This run uses the ASAP7 PDK with modified .lib files. The gates' delay, capacitance and power values were changed, so the results differ from those of the original ASAP7. The other PDK files (.lef, .gds, wire RC) are unchanged.

===== config.mk =====
export PLATFORM = asap7
export DESIGN_NAME = mux2_arbiter
export DESIGN_NICKNAME = d
export VERILOG_FILES = /design/src/rtl/mux2_arbiter.sv
export SDC_FILE = /design/constraint.sdc
export NUM_CORES = 1
export LEC_CHECK = 0
export BUFFER_PORTS_ARGS = -buffer_cell BUFx2_ASAP7_75t_R
export CAP_MARGIN = 20
export CORE_AREA = 1.2 1.2 5.3 5.5
export CORNER = TC
export DETAILED_ROUTE_END_ITERATION = 10
export DIE_AREA = 0 0 6.5 6.7
export GPL_TIMING_DRIVEN = 0
export HOLD_SLACK_MARGIN = 2.0
export SKIP_CTS_REPAIR_TIMING = 1
export SYNTH_ARGS = -nofsm -noshare
export SYNTH_HDL_FRONTEND = slang
export SYNTH_SLANG_ARGS = --single-unit
export TC_NLDM_LIB_FILES = /design/modified/asap7sc7p5t_AO_RVT_TT_nldm_211120.lib /design/modified/asap7sc7p5t_INVBUF_RVT_TT_nldm_220122.lib /design/modified/asap7sc7p5t_OA_RVT_TT_nldm_211120.lib /design/modified/asap7sc7p5t_SIMPLE_RVT_TT_nldm_211120.lib /design/modified/asap7sc7p5t_SEQ_RVT_TT_nldm_220123.lib

===== constraint.sdc =====
# times in ps, capacitances in fF
create_clock -name clk -period 100 [get_ports clk]
set_input_delay 30 -clock clk [delete_from_list [all_inputs] [get_ports clk]]
set_output_delay 30 -clock clk [all_outputs]
set_load 0.5 [all_outputs]

===== src/rtl/mux2_arbiter.sv =====
// mux2_arbiter: two-requester round-robin arbiter driving a shared mux2 select (optional hold timeout: MUX2_ARBITER_TIMEOUT_EN)
module mux2_arbiter #(
   parameter int HOLD_MAX = 8,
   parameter int CW       = 8
) (
   input  logic clk,
   input  logic rst,
   input  logic req0,
   input  logic req1,
   output logic gnt0,
   output logic gnt1,
   output logic s,
   output logic busy
);
   typedef enum logic [1:0] {IDLE, OWN0, OWN1} state_t;
   state_t state, state_n;
   logic   last;
   logic   expire;
   if (HOLD_MAX < 2 || HOLD_MAX > 255 || (1 << CW) <= HOLD_MAX) begin : g_bad_cfg
      $error("mux2_arbiter: HOLD_MAX must be 2..255 and fit in CW bits");
   end
`ifdef MUX2_ARBITER_TIMEOUT_EN
   logic [CW-1:0] cnt;
   logic          other;
   // contention detection and forced handover once the owner has had HOLD_MAX cycles
   always_comb begin
      other  = (state == OWN0) ? req1 : req0;
      expire = (state != IDLE) & other & (cnt == CW'(HOLD_MAX - 1));
   end
   // hold counter: runs only while the other side waits, clears on any ownership change
   always_ff @(posedge clk or posedge rst)
      if (rst) cnt <= '0;
      else     cnt <= (state_n == state && state != IDLE && other) ? cnt + 1'b1 : '0;
`else
   // no timeout: an owner keeps the grant until it releases
   always_comb expire = 1'b0;
`endif
   // next-state: ties go to the requester that did not own last, handover needs no idle gap
   always_comb begin
      state_n = state;
      state_n = (state == IDLE) ? ((req0 & req1) ? (last ? OWN0 : OWN1) : req0 ? OWN0 : req1 ? OWN1 : IDLE) :
                (state == OWN0) ? ((req0 & ~expire) ? OWN0 : req1 ? OWN1 : IDLE) :
                                  ((req1 & ~expire) ? OWN1 : req0 ? OWN0 : IDLE);
   end
   // state and registered outputs; select holds through IDLE so the mux output stays put
   always_ff @(posedge clk or posedge rst)
      if (rst) begin
         state <= IDLE;
         last  <= 1'b1;
         gnt0  <= 1'b0;
         gnt1  <= 1'b0;
         s     <= 1'b0;
         busy  <= 1'b0;
      end else begin
         state <= state_n;
         last  <= (state_n == OWN1) ? 1'b1 : (state_n == OWN0) ? 1'b0 : last;
         gnt0  <= state_n == OWN0;
         gnt1  <= state_n == OWN1;
         s     <= (state_n == OWN1) ? 1'b1 : (state_n == OWN0) ? 1'b0 : s;
         busy  <= state_n != IDLE;
      end
endmodule


===== asap7_excerpts/config.mk =====
# From asap7/config.mk (excerpt)
# The design's config.mk overrides what is set with ?=.
export DONT_USE_CELLS          = *x1p*_ASAP7* *xp*_ASAP7*
export DONT_USE_CELLS          += SDF* ICG*
export PLACE_DENSITY ?= 0.60
export MIN_ROUTING_LAYER       ?= M2
export MIN_CLK_ROUTING_LAYER   ?= M4
export MAX_ROUTING_LAYER       ?= M7

===== asap7_excerpts/tech.lef =====
# From asap7/lef/asap7_tech_1x_201209.lef (excerpt)
LAYER M1
  TYPE ROUTING ;
  DIRECTION VERTICAL ;
  PITCH 0.036 ;
  WIDTH 0.018 ;
END M1
LAYER M2
  TYPE ROUTING ;
  DIRECTION HORIZONTAL ;
  WIDTH 0.018 ;
  PITCH 0.045 0.036 ;
END M2
LAYER M3
  TYPE ROUTING ;
  DIRECTION VERTICAL ;
  PITCH 0.036 ;
  WIDTH 0.018 ;
END M3
LAYER M4
  TYPE ROUTING ;
  DIRECTION HORIZONTAL ;
  PITCH 0.048 ;
  WIDTH 0.024 ;
END M4
LAYER M5
  TYPE ROUTING ;
  DIRECTION VERTICAL ;
  PITCH 0.048 ;
  WIDTH 0.024 ;
END M5
LAYER M6
  TYPE ROUTING ;
  DIRECTION HORIZONTAL ;
  PITCH 0.064 ;
  WIDTH 0.032 ;
END M6
LAYER M7
  TYPE ROUTING ;
  DIRECTION VERTICAL ;
  PITCH 0.064 ;
  WIDTH 0.032 ;
  TYPE ROUTING ;
  DIRECTION VERTICAL ;
END M7
# From asap7/lef/asap7sc7p5t_28_R_1x_220121a.lef (excerpt)
SITE asap7sc7p5t
  CLASS CORE ;
  SIZE 0.054 BY 0.270 ;
END asap7sc7p5t

===== asap7_excerpts/setRC.tcl =====
# From asap7/setRC.tcl (excerpt)
# Resistance in kohm and capacitance in fF, per um of wire. Final timing uses extracted values instead.
set_layer_rc -layer M2 -resistance 4.62311E-02 -capacitance 1.84542E-01
set_layer_rc -layer M3 -resistance 3.63251E-02 -capacitance 1.53955E-01
set_layer_rc -layer M4 -resistance 2.03083E-02 -capacitance 1.89434E-01
set_layer_rc -layer M5 -resistance 1.93005E-02 -capacitance 1.71593E-01
set_layer_rc -layer M6 -resistance 1.18619E-02 -capacitance 1.76146E-01
set_layer_rc -layer M7 -resistance 1.25311E-02 -capacitance 1.47030E-01
set_wire_rc -signal -resistance 3.23151E-02 -capacitance 1.73323E-01
set_wire_rc -clock -resistance 5.13971E-02 -capacitance 1.44549E-01

===== asap7_excerpts/modified/cells.lib =====
/* modified .lib (not the original values) */
/* Excerpt of the modified library that the flow read. Cells: for some kinds of gate, the type with
   the most instances after synthesis of the first run. It also covers part of the worst setup path
   after synthesis of the first run. Some of that path's arcs have their delay table, with only the
   index points near the path's slews and loads. Further tables are examples, with their first few
   index points only. All files have the units and conditions of the first. Everything else is left
   out. */
/* /design/modified/asap7sc7p5t_AO_RVT_TT_nldm_211120.lib (modified) */
library (asap7sc7p5t_AO_RVT_TT_nldm_211120) {
  delay_model : table_lookup;
  capacitive_load_unit (1,ff);
  leakage_power_unit : "1pW";
  time_unit : "1ps";
  voltage_unit : "1V";
  nom_voltage : 0.7;
  lu_table_template (delay_template_7x7_x1) {
    variable_1 : input_net_transition;
    variable_2 : total_output_net_capacitance;
  }
  cell (AO21x1_ASAP7_75t_R) {
    area : 0.08748;
    leakage_power () {
      value : 131.04;
    }
    pin (Y) {
      direction : output;
      function : "(A1 * A2) + (B)";
      timing () {
        related_pin : "A1";
        timing_sense : positive_unate;
        timing_type : combinational;
        cell_rise (delay_template_7x7_x1) {
          index_1 ("5, 10");
          index_2 ("0.72, 1.44, 2.88");
          values ( \
            "12.1165, 14.4947, 18.816", \
            "12.9216, 15.2986, 19.616" \
          );
        }
      }
    }
    pin (A1) {
      direction : input;
      capacitance : 0.4337;
      rise_capacitance : 0.4337;
      fall_capacitance : 0.427034;
    }
    pin (A2) {
      direction : input;
      capacitance : 0.444616;
      rise_capacitance : 0.444616;
      fall_capacitance : 0.444296;
    }
    pin (B) {
      direction : input;
      capacitance : 0.445175;
      rise_capacitance : 0.440318;
      fall_capacitance : 0.445175;
    }
  }
}
/* /design/modified/asap7sc7p5t_INVBUF_RVT_TT_nldm_220122.lib (modified) */
library (asap7sc7p5t_INVBUF_RVT_TT_nldm_211120) {
  lu_table_template (delay_template_7x7_x1) {
    variable_1 : input_net_transition;
    variable_2 : total_output_net_capacitance;
  }
  power_lut_template (power_template_7x7_x1) {
    variable_1 : input_transition_time;
    variable_2 : total_output_net_capacitance;
  }
  cell (BUFx2_ASAP7_75t_R) {
    area : 0.0729;
    leakage_power () {
      value : 171.897;
    }
    pin (Y) {
      direction : output;
      function : "A";
      timing () {
        related_pin : "A";
        timing_sense : positive_unate;
        timing_type : combinational;
        cell_rise (delay_template_7x7_x1) {
          index_1 ("5, 10");
          index_2 ("1.44, 2.88, 5.76");
          values ( \
            "14.7396, 17.6254, 22.8257", \
            "16.2869, 19.112, 24.4076" \
          );
        }
      }
    }
    pin (A) {
      direction : input;
      capacitance : 0.373995;
      rise_capacitance : 0.373995;
      fall_capacitance : 0.373961;
    }
  }
  cell (INVx1_ASAP7_75t_R) {
    area : 0.04374;
    leakage_power () {
      value : 47.0661;
    }
    pin (Y) {
      direction : output;
      function : "!A";
      internal_power () {
        related_pin : "A";
        rise_power (power_template_7x7_x1) {
          index_1 ("5, 10");
          index_2 ("0.72, 1.44");
          values ( \
            "0.114281, 0.117272", \
            "0.109263, 0.112084" \
          );
        }
      }
    }
    pin (A) {
      direction : input;
      capacitance : 0.588932;
      rise_capacitance : 0.588932;
      fall_capacitance : 0.588665;
    }
  }
  cell (INVx4_ASAP7_75t_R) {
    area : 0.08748;
    pin (Y) {
      direction : output;
      function : "!A";
      timing () {
        related_pin : "A";
        timing_sense : negative_unate;
        timing_type : combinational;
        cell_fall (delay_template_7x7_x1) {
          index_1 ("20, 40, 80");
          index_2 ("2.88, 5.76, 11.52");
          values ( \
            "10.0749, 13.5835, 18.9838", \
            "13.1951, 18.1012, 25.367", \
            "17.1774, 23.968, 34.0543" \
          );
        }
      }
    }
    pin (A) {
      direction : input;
      capacitance : 2.21963;
      rise_capacitance : 2.21929;
      fall_capacitance : 2.21963;
    }
  }
}
/* /design/modified/asap7sc7p5t_OA_RVT_TT_nldm_211120.lib (modified) */
library (asap7sc7p5t_OA_RVT_TT_nldm_211120) {
  lu_table_template (delay_template_7x7_x1) {
    variable_1 : input_net_transition;
    variable_2 : total_output_net_capacitance;
  }
  cell (OA211x2_ASAP7_75t_R) {
    area : 0.11664;
    pin (Y) {
      direction : output;
      function : "(A1 * B * C) + (A2 * B * C)";
      timing () {
        related_pin : "A1";
        timing_sense : positive_unate;
        timing_type : combinational;
        cell_fall (delay_template_7x7_x1) {
          index_1 ("5, 10");
          index_2 ("1.44, 2.88");
          values ( \
            "32.0107, 36.012", \
            "33.2327, 37.204" \
          );
        }
      }
    }
    pin (A1) {
      direction : input;
      capacitance : 0.380712;
      rise_capacitance : 0.376836;
      fall_capacitance : 0.380712;
    }
    pin (A2) {
      direction : input;
      capacitance : 0.403188;
      rise_capacitance : 0.402988;
      fall_capacitance : 0.403188;
    }
    pin (B) {
      direction : input;
      capacitance : 0.307173;
      rise_capacitance : 0.307173;
      fall_capacitance : 0.302288;
    }
    pin (C) {
      direction : input;
      capacitance : 0.315474;
      rise_capacitance : 0.315474;
      fall_capacitance : 0.308768;
    }
  }
  cell (OA21x2_ASAP7_75t_R) {
    area : 0.10206;
    leakage_power () {
      value : 174.266;
    }
    pin (Y) {
      direction : output;
      function : "(A1 * B) + (A2 * B)";
    }
    pin (A1) {
      direction : input;
      capacitance : 0.432654;
      rise_capacitance : 0.426773;
      fall_capacitance : 0.432654;
    }
    pin (A2) {
      direction : input;
      capacitance : 0.456215;
      rise_capacitance : 0.455461;
      fall_capacitance : 0.456215;
    }
    pin (B) {
      direction : input;
      capacitance : 0.44667;
      rise_capacitance : 0.44667;
      fall_capacitance : 0.440787;
    }
  }
}
/* /design/modified/asap7sc7p5t_SIMPLE_RVT_TT_nldm_211120.lib (modified) */
library (asap7sc7p5t_SIMPLE_RVT_TT_nldm_211120) {
  lu_table_template (delay_template_7x7_x1) {
    variable_1 : input_net_transition;
    variable_2 : total_output_net_capacitance;
  }
  power_lut_template (power_template_7x7_x1) {
    variable_1 : input_transition_time;
    variable_2 : total_output_net_capacitance;
  }
  cell (NOR2x1_ASAP7_75t_R) {
    area : 0.08748;
    leakage_power () {
      value : 86.1659;
    }
    pin (Y) {
      direction : output;
      function : "(!A * !B)";
      timing () {
        related_pin : "B";
        timing_sense : negative_unate;
        timing_type : combinational;
        cell_rise (delay_template_7x7_x1) {
          index_1 ("5, 10, 20");
          index_2 ("0.72, 1.44");
          values ( \
            "8.21993, 11.1629", \
            "9.71345, 12.7294", \
            "12.2779, 15.8252" \
          );
        }
      }
      internal_power () {
        related_pin : "B";
        rise_power (power_template_7x7_x1) {
          index_1 ("5, 10, 20");
          index_2 ("0.72, 1.44");
          values ( \
            "0.134568, 0.137205", \
            "0.130301, 0.13436", \
            "0.127372, 0.129534" \
          );
        }
      }
    }
    pin (A) {
      direction : input;
      capacitance : 0.700952;
      rise_capacitance : 0.67462;
      fall_capacitance : 0.700952;
    }
    pin (B) {
      direction : input;
      capacitance : 0.712026;
      rise_capacitance : 0.712026;
      fall_capacitance : 0.710297;
    }
  }
  cell (OR2x2_ASAP7_75t_R) {
    area : 0.08748;
    leakage_power () {
      value : 174.216;
    }
    pin (Y) {
      direction : output;
      function : "(A) + (B)";
      timing () {
        related_pin : "A";
        timing_sense : positive_unate;
        timing_type : combinational;
        cell_rise (delay_template_7x7_x1) {
          index_1 ("5, 10, 20");
          index_2 ("1.44, 2.88");
          values ( \
            "14.2045, 16.7946", \
            "15.5589, 18.1612", \
            "18.1441, 20.7128" \
          );
        }
      }
    }
    pin (A) {
      direction : input;
      capacitance : 0.380038;
      rise_capacitance : 0.371594;
      fall_capacitance : 0.380038;
    }
    pin (B) {
      direction : input;
      capacitance : 0.390573;
      rise_capacitance : 0.390573;
      fall_capacitance : 0.389669;
    }
  }
  cell (TIEHIx1_ASAP7_75t_R) {
    area : 0.04374;
    leakage_power () {
      value : 1.00836;
    }
    pin (H) {
      direction : output;
      function : "1";
    }
  }
}
/* /design/modified/asap7sc7p5t_SEQ_RVT_TT_nldm_220123.lib (modified) */
library (asap7sc7p5t_SEQ_RVT_TT_nldm_220123) {
  lu_table_template (delay_template_7x7) {
    variable_1 : input_net_transition;
    variable_2 : total_output_net_capacitance;
  }
  power_lut_template (passive_power_template_7x1) {
    variable_1 : input_transition_time;
  }
  cell (DFFASRHQNx1_ASAP7_75t_R) {
    area : 0.37908;
    leakage_power () {
      value : 274.127;
    }
    pin (QN) {
      direction : output;
      function : "IQN";
      timing () {
        related_pin : "CLK";
        timing_sense : non_unate;
        timing_type : rising_edge;
        cell_rise (delay_template_7x7) {
          index_1 ("5, 10, 20");
          index_2 ("0.72, 1.44, 2.88");
          values ( \
            "39.4902, 43.4839, 50.0512", \
            "40.8182, 44.8106, 51.3824", \
            "43.4019, 47.4076, 53.9723" \
          );
        }
      }
    }
    pin (CLK) {
      direction : input;
      capacitance : 0.379577;
      rise_capacitance : 0.379577;
      fall_capacitance : 0.378099;
      internal_power () {
        when : "(!D * !RESETN * !SETN * !QN)";
        rise_power (passive_power_template_7x1) {
          index_1 ("5, 10, 20");
          values ( \
            "0.210941, 0.208645, 0.20479" \
          );
        }
      }
    }
    pin (D) {
      direction : input;
      capacitance : 0.460577;
      rise_capacitance : 0.460577;
      fall_capacitance : 0.458179;
    }
    pin (RESETN) {
      direction : input;
      capacitance : 0.606628;
      rise_capacitance : 0.606628;
      fall_capacitance : 0.604606;
    }
    pin (SETN) {
      direction : input;
      capacitance : 0.885149;
      rise_capacitance : 0.883337;
      fall_capacitance : 0.885149;
    }
    ff (IQN,IQNN) {
      clear : "!SETN";
      clocked_on : "CLK";
      next_state : "!D";
      preset : "!RESETN";
    }
  }
}

(results with the modified .lib)
; ---- Cells and area after synthesis of the first run, for the excerpt's cell types
[synth_cells_by_type]
columns = cell_type, n, total_area_um2
row1 = INVx1, 6, 0.262
row2 = DFFASRHQNx1, 5, 1.895
row3 = NOR2x1, 3, 0.262
row4 = OA21x2, 2, 0.204
row5 = OA211x2, 1, 0.117
row6 = AO21x1, 1, 0.087
row7 = INVx4, 1, 0.087
row8 = OR2x2, 1, 0.087
row9 = BUFx2, 1, 0.073
row10 = TIEHIx1, 1, 0.044
row11 = total, 22, 3.120

; ---- Slew, load and delay along the worst setup path after synthesis of the first run
; No wires, ideal clock.
[synth_launch]
path_type = reg2reg
launch_clk_at_ps = 0.0
[synth_path_arcs]
columns = cell_type, arc, edge_in_out, in_slew_ps, fanout, load_cap_fF, arc_delay_ps
row1 = DFFASRHQNx1, CLK->QN, rise->rise, 0.0, 1, 2.22, 45.7
row2 = INVx4, A->Y, rise->fall, 25.7, 2, 0.88, 8.3
row3 = OA211x2, A1->Y, fall->fall, 8.2, 4, 2.56, 35.9
row4 = NOR2x1, B->Y, fall->rise, 19.6, 1, 0.46, 10.9
[synth_capture]
arrival_ps = 100.7
required_ps = 83.6
slack_ps = -17.1

(results with the modified .lib)
==> impl_metrics.env, run 1 <==
export IMPL_crit_required_ps=70
export IMPL_h_tree_depth=1
export IMPL_fp_dieW_um=6.50
export IMPL_fin_crit_ps=131
export IMPL_pwr_density_cell_nw_per_um2=21300
export IMPL_period_share=1.31
export IMPL_grt_pass1_vias=211
export IMPL_violations="negative setup slack"
export IMPL_initial_core_util=0.190
export IMPL_path_max_fanout=2
export IMPL_yosys_area_share_adder=0
export IMPL_io_pins=8
export IMPL_core_um2=16.4
export IMPL_grt_pass1_wl_um=77
export IMPL_place_inst=63
export IMPL_cts_made_buffers=3
export IMPL_die_area_um2=43.6
export IMPL_vias=207
export IMPL_grtUsageTotal=0.0159
export IMPL_synth_area_leader_cell="DFFASRHQNx1"
export IMPL_hp_class="in -> async"
export IMPL_slowest_stage="DFFASRHQNx1"
export IMPL_synth_xor_area_frac=0
export IMPL_worst_slew_pin_slew_ps=38.7
export IMPL_cp_top_family="flip-flops"
export IMPL_clk_pin_slew_ps=9
export IMPL_cts_path_max_buffers=2
export IMPL_port_buffers=7
export IMPL_cts_sinks=5
export IMPL_overflow=0
export IMPL_dieHeight_um=6.70
export IMPL_max_stage_delay_ps=50
export IMPL_cts_tree="done"
export IMPL_yosys_top_cells_area="DFFASRHQNx1 61%, INVx1 8.4%, NOR2x1 8.4%"
export IMPL_clock_skew_ps=0.962
export IMPL_row_count=15
export IMPL_r2r_start="state[0]"
export IMPL_worstSetupPathType="reg -> out"
export IMPL_synth_comb_area_leader="buffers and inverters"
export IMPL_post_dp_cell_area_um2=4.68
export IMPL_syn_to_final_growth_pct=64.0
export IMPL_synth_simple_area_share=0.112
export IMPL_cp_start_kind="flip-flop"
export IMPL_ant_nets=0
export IMPL_finalSetupViolCount=8
export IMPL_drc_errors=0
export IMPL_wl_per_cell_um=0.672
export IMPL_nNetsFinal=42
export IMPL_syn_area_per_cell_um2=0.142
export IMPL_instances_no_fill=67
export IMPL_p_leak_nw=3.19
export IMPL_viasPerCell=3.09
export IMPL_drive_gt1_frac=0.459
export IMPL_hpwl_um=40.8
export IMPL_setup_tns_ps=-186
export IMPL_routabilityCongestion=0.445
export IMPL_diodes=0
export IMPL_cp_data_arrival_time_ps=101
export IMPL_hold_violations=0
export IMPL_synth_compound_area_frac=0.131
export IMPL_crit_path_end_kind="output port"
export IMPL_ys_ff_latch=5
export IMPL_grt_start_max_net_pins=6
export IMPL_slew_viol_final=0
export IMPL_synth_cell_types=10
export IMPL_dr_pass1_iters=1
export IMPL_cts_root_buf="BUFx2"
export IMPL_yosys_area_top_type_share=0.607
export IMPL_fmax_mhz=7630
export IMPL_synthesis_instances=22
export IMPL_final_cell_area_um2=5.12
export IMPL_cap_viol_max_count=0
export IMPL_ir_drop_uv=3800
export IMPL_clk_latency_ps=28
export IMPL_worst_slack_ps=-31.1
export IMPL_critPathBufInv=2
export IMPL_yosysWarnings=1
export IMPL_drtIter0Drc=0
export IMPL_grt_setup_unrepaired="true"
export IMPL_syn_area_um2=3.12
export IMPL_ys_seq_area_frac=0.607
export IMPL_max_slew_margin=0.879
export IMPL_status="finished, violations left"
export IMPL_reg2reg_to="last"
export IMPL_dpl_worst_slack_ps=-20.3
export IMPL_reg2reg_depth=3
export IMPL_drt_wl_total_um=45
export IMPL_cp_cell_sequence="INVx4, BUFx6f"
export IMPL_r2r_slack_ps=-21
## state kept, by name (all words and copies together), names as in the netlist
name / cells
s: 1
gnt1: 1
state: 1
busy: 1
last: 1
## placed cells by master, fill, tap and decap left out
cell type    count
OA211x2          1
BUFx4            1
DFFASRHQNx1      5
OR2x2            1
AO21x1           1
INVx4            1
NOR2x1           3
OA21x2           2
BUFx2            7
BUFx3            3
INVx1            6
BUFx6f           1
TIEHIx1          5
## report_power, final
| group | internal [W] | switching [W] | leakage, nW | total [W] |
|---|---|---|---|---|
| sequential | 0.0000437 | 0.00000312 | 0.857 | 0.0000469 |
| clock | 0.0000253 | 0.0000182 | 0.408 | 0.0000435 |
| combinational | 0.00000911 | 0.00000941 | 1.93 | 0.0000185 |
| total | 0.0000782 | 0.0000307 | 3.19 | 0.000109 |
## layout make-up
class / instances / area, um2
Clock buffer: 4 / 0.321
Buffer: 1 / 0.0729
Sequential cell: 5 / 1.90
Tie cell: 5 / 0.219
Tap cell: 30 / 0.875
Multi-Input combinational cell: 8 / 0.758
Inverter: 7 / 0.350
Timing Repair Buffer: 7 / 0.627
Fill cell: 87 / 11.3
## metrics by stage
| stage | power (W) | hold slack [ps] | utilization |
|---|---|---|---|
| floorplan | 0.0000584 | 24.4 | - |
| global route | 0.000117 | 12.6 | 0.312 |
| global placement | 0.0000645 | 40.9 | 0.285 |
| detailed placement | 0.0000645 | 41.2 | 0.285 |
| CTS | 0.000109 | 11.6 | 0.305 |
| finish | 0.000109 | 11.6 | 0.312 |
## logic make-up (layout without fill, tap and decap cells)
| kind of cell | count (synthesis) | count (layout) |
|---|---|---|
| buffers and inverters | 8 | 19 |
| DFF | 5 | 5 |
| AOI/OAI and AO/OA | 4 | 4 |
| and+or+nand+nor | 4 | 4 |
| other | 1 | 5 |
## layer usage
| layer | GRT usage | wire (um) | up-vias |
|---|---|---|---|
| M7 | 0 | 0 | - |
| M6 | 0 | 0 | 0 |
| M5 | 0.0237 | 5 | 0 |
| M4 | 0.00582 | 2 | 5 |
| M3 | 0.0236 | 17 | 10 |
| M2 | 0.0283 | 19 | 106 |
| M1 | - | - | 86 |
## how the worst max path moves through the flow
stage	cells past startpoint	startpoint	end	slack (ps)
finish	2	state[0]	gnt0	-31
global route	2	state[0]	gnt0	-35
CTS	2	state[0]	gnt0	-34
detailed placement	3	state[0]	gnt1	-20
global placement	3	state[0]	gnt1	-20
floorplan	3	state[0]	gnt1	-17
## Yosys cell counts
cell	n
INVx1	6
DFFASRHQNx1	5
NOR2x1	3
OA21x2	2
AO21x1	1
BUFx2	1
INVx4	1
OA211x2	1
OR2x2	1
TIEHIx1	1
No activity file was read; power rests on OpenSTA's default activity.
==> run 2, diff against run 1 <==
BUFFER_PORTS_ARGS = -buffer_cell BUFx4_ASAP7_75t_R   (was -buffer_cell BUFx2_ASAP7_75t_R)
CAP_MARGIN = 10   (was 20)
(results with the modified .lib)
==> run 2 against run 1 <==
Net effect:
- the run still ends with negative setup slack unresolved
- non-clock buffer count unchanged
- clock power grew 2%
- global-route usage down 0.051 points
- via count grew 5.8%
- sequential power hardly changed
- clock skew increased by 0.22 ps
==> impl_metrics.env, run 2 (synthesis results as in run 1) <==
export IMPL_vias=219
export IMPL_fin_crit_ps=131
export IMPL_status="finished, violations left"
export IMPL_fp_dieW_um=6.50
export IMPL_initial_core_util=0.190
export IMPL_finalSetupViolCount=8
export IMPL_crit_path_end_kind="output port"
export IMPL_crit_required_ps=70
export IMPL_mostFrequentLayoutCells="6 x INVx1, 5 x DFFASRHQNx1, 5 x TIEHIx1"
export IMPL_cp_data_arrival_time_ps=101
export IMPL_dr_pass1_iters=1
export IMPL_core_um2=16.4
export IMPL_r2r_start="state[0]"
export IMPL_hp_class="in -> async"
export IMPL_drive_gt1_frac=0.459
export IMPL_ant_nets=0
export IMPL_grt_pass1_vias=201
export IMPL_row_count=15
export IMPL_path_max_fanout=2
export IMPL_drt_wl_total_um=46
export IMPL_viasPerCell=3.27
export IMPL_syn_to_final_growth_pct=69.6
export IMPL_grt_start_max_net_pins=6
export IMPL_port_buffers=7
export IMPL_cts_path_max_buffers=2
export IMPL_cts_made_buffers=3
export IMPL_clk_latency_ps=28
export IMPL_r2r_slack_ps=-21
export IMPL_cp_start_kind="flip-flop"
export IMPL_whs_ps=18.7
export IMPL_wl_per_cell_um=0.687
export IMPL_cts_tree="done"
export IMPL_clock_skew_ps=1.18
export IMPL_worst_slack_ps=-31.4
export IMPL_dpl_worst_slack_ps=-20.9
export IMPL_final_common_cell="INVx1"
export IMPL_overflow=0
export IMPL_reg2reg_depth=3
export IMPL_drc_errors=0
export IMPL_die_area_um2=43.6
export IMPL_cts_sinks=5
export IMPL_hold_violations=0
export IMPL_dieHeight_um=6.70
export IMPL_final_cell_area_um2=5.29
export IMPL_nNetsFinal=42
export IMPL_violations="negative setup slack"
export IMPL_grt_setup_unrepaired="true"
export IMPL_drtIter0Drc=0
export IMPL_cts_root_buf="BUFx2"
export IMPL_max_slew_margin=0.875
export IMPL_io_pins=8
export IMPL_h_tree_depth=1
export IMPL_reg2reg_to="s"
export IMPL_grtUsageTotal=0.0154
export IMPL_period_share=1.31
export IMPL_ir_drop_uv=4620
export IMPL_p_leak_nw=3.53
export IMPL_worstSetupPathType="reg -> out"
export IMPL_pwr_density_cell_nw_per_um2=21000
export IMPL_finalPower_w=0.000111
export IMPL_post_dp_cell_area_um2=4.88
export IMPL_diodes=0
export IMPL_clk_pin_slew_ps=9
export IMPL_slew_viol_final=0
export IMPL_fmax_mhz=7610
export IMPL_grt_pass1_wl_um=75
export IMPL_utilization=0.323
export IMPL_cap_viol_max_count=0
export IMPL_routabilityCongestion=0.445
export IMPL_hpwl_um=37.6
export IMPL_worst_slew_pin_slew_ps=39.9
[run 2: changes by cell type in the layout (fill, tap and decap cells not counted)]
| cell | change |
|---|---|
| BUFx3 | -3 |
| BUFx4f | +3 |
| BUFx4 | +3 |
| BUFx2 | -3 |
[run 2: routing by layer]
layer,up-vias,routed length [um],GRT usage
M1,86,-,-
M7,-,0,0
M4,5,3,0.00679
M5,0,5,0.0237
M6,0,0,0
M2,116,18,0.0249
M3,12,18,0.0236
[run 2: layout make-up]
class | instances | area [um2]
fill | 82 | 11.1
sequential | 5 | 1.90
tap | 30 | 0.875
timing repair buffer | 7 | 0.802
multi-input combinational | 8 | 0.758
inverter | 7 | 0.350
clock buffer | 4 | 0.321
tie | 5 | 0.219
buffer | 1 | 0.0729
[run 2: critical path, stage by stage (launching register included)]
cell	delay (ps)
DFFASRHQNx1	50
INVx4	11
BUFx6f	13
[run 2: how the worst max path moves through the flow]
stage / start / endpoint / slack (ps) / cells past startpoint
2_1_floorplan: state[0] / gnt1 / -17 / 3
3_3_place_gp: req0 / gnt1 / -22 / 3
6_report: state[0] / gnt0 / -31 / 2
4_1_cts: state[0] / gnt0 / -37 / 2
3_5_place_dp: req0 / gnt1 / -21 / 3
5_1_grt: state[0] / gnt0 / -35 / 2
[run 2: where the power goes]
group / internal [W] / switching (W) / leakage (nW) / total [W]
logic: 0.0000103 / 0.00000984 / 2.26 / 0.0000201
clock network: 0.0000253 / 0.0000189 / 0.408 / 0.0000442
registers: 0.0000437 / 0.00000308 / 0.857 / 0.0000468
[run 2: stage by stage]
step | std cells | setup TNS [ps]
after global routing | 67 | -225
after floorplan | 26 | -64.8
after CTS | 67 | -206
after global placement | 63 | -90.7
after detailed placement | 63 | -87.4
final | 67 | -190
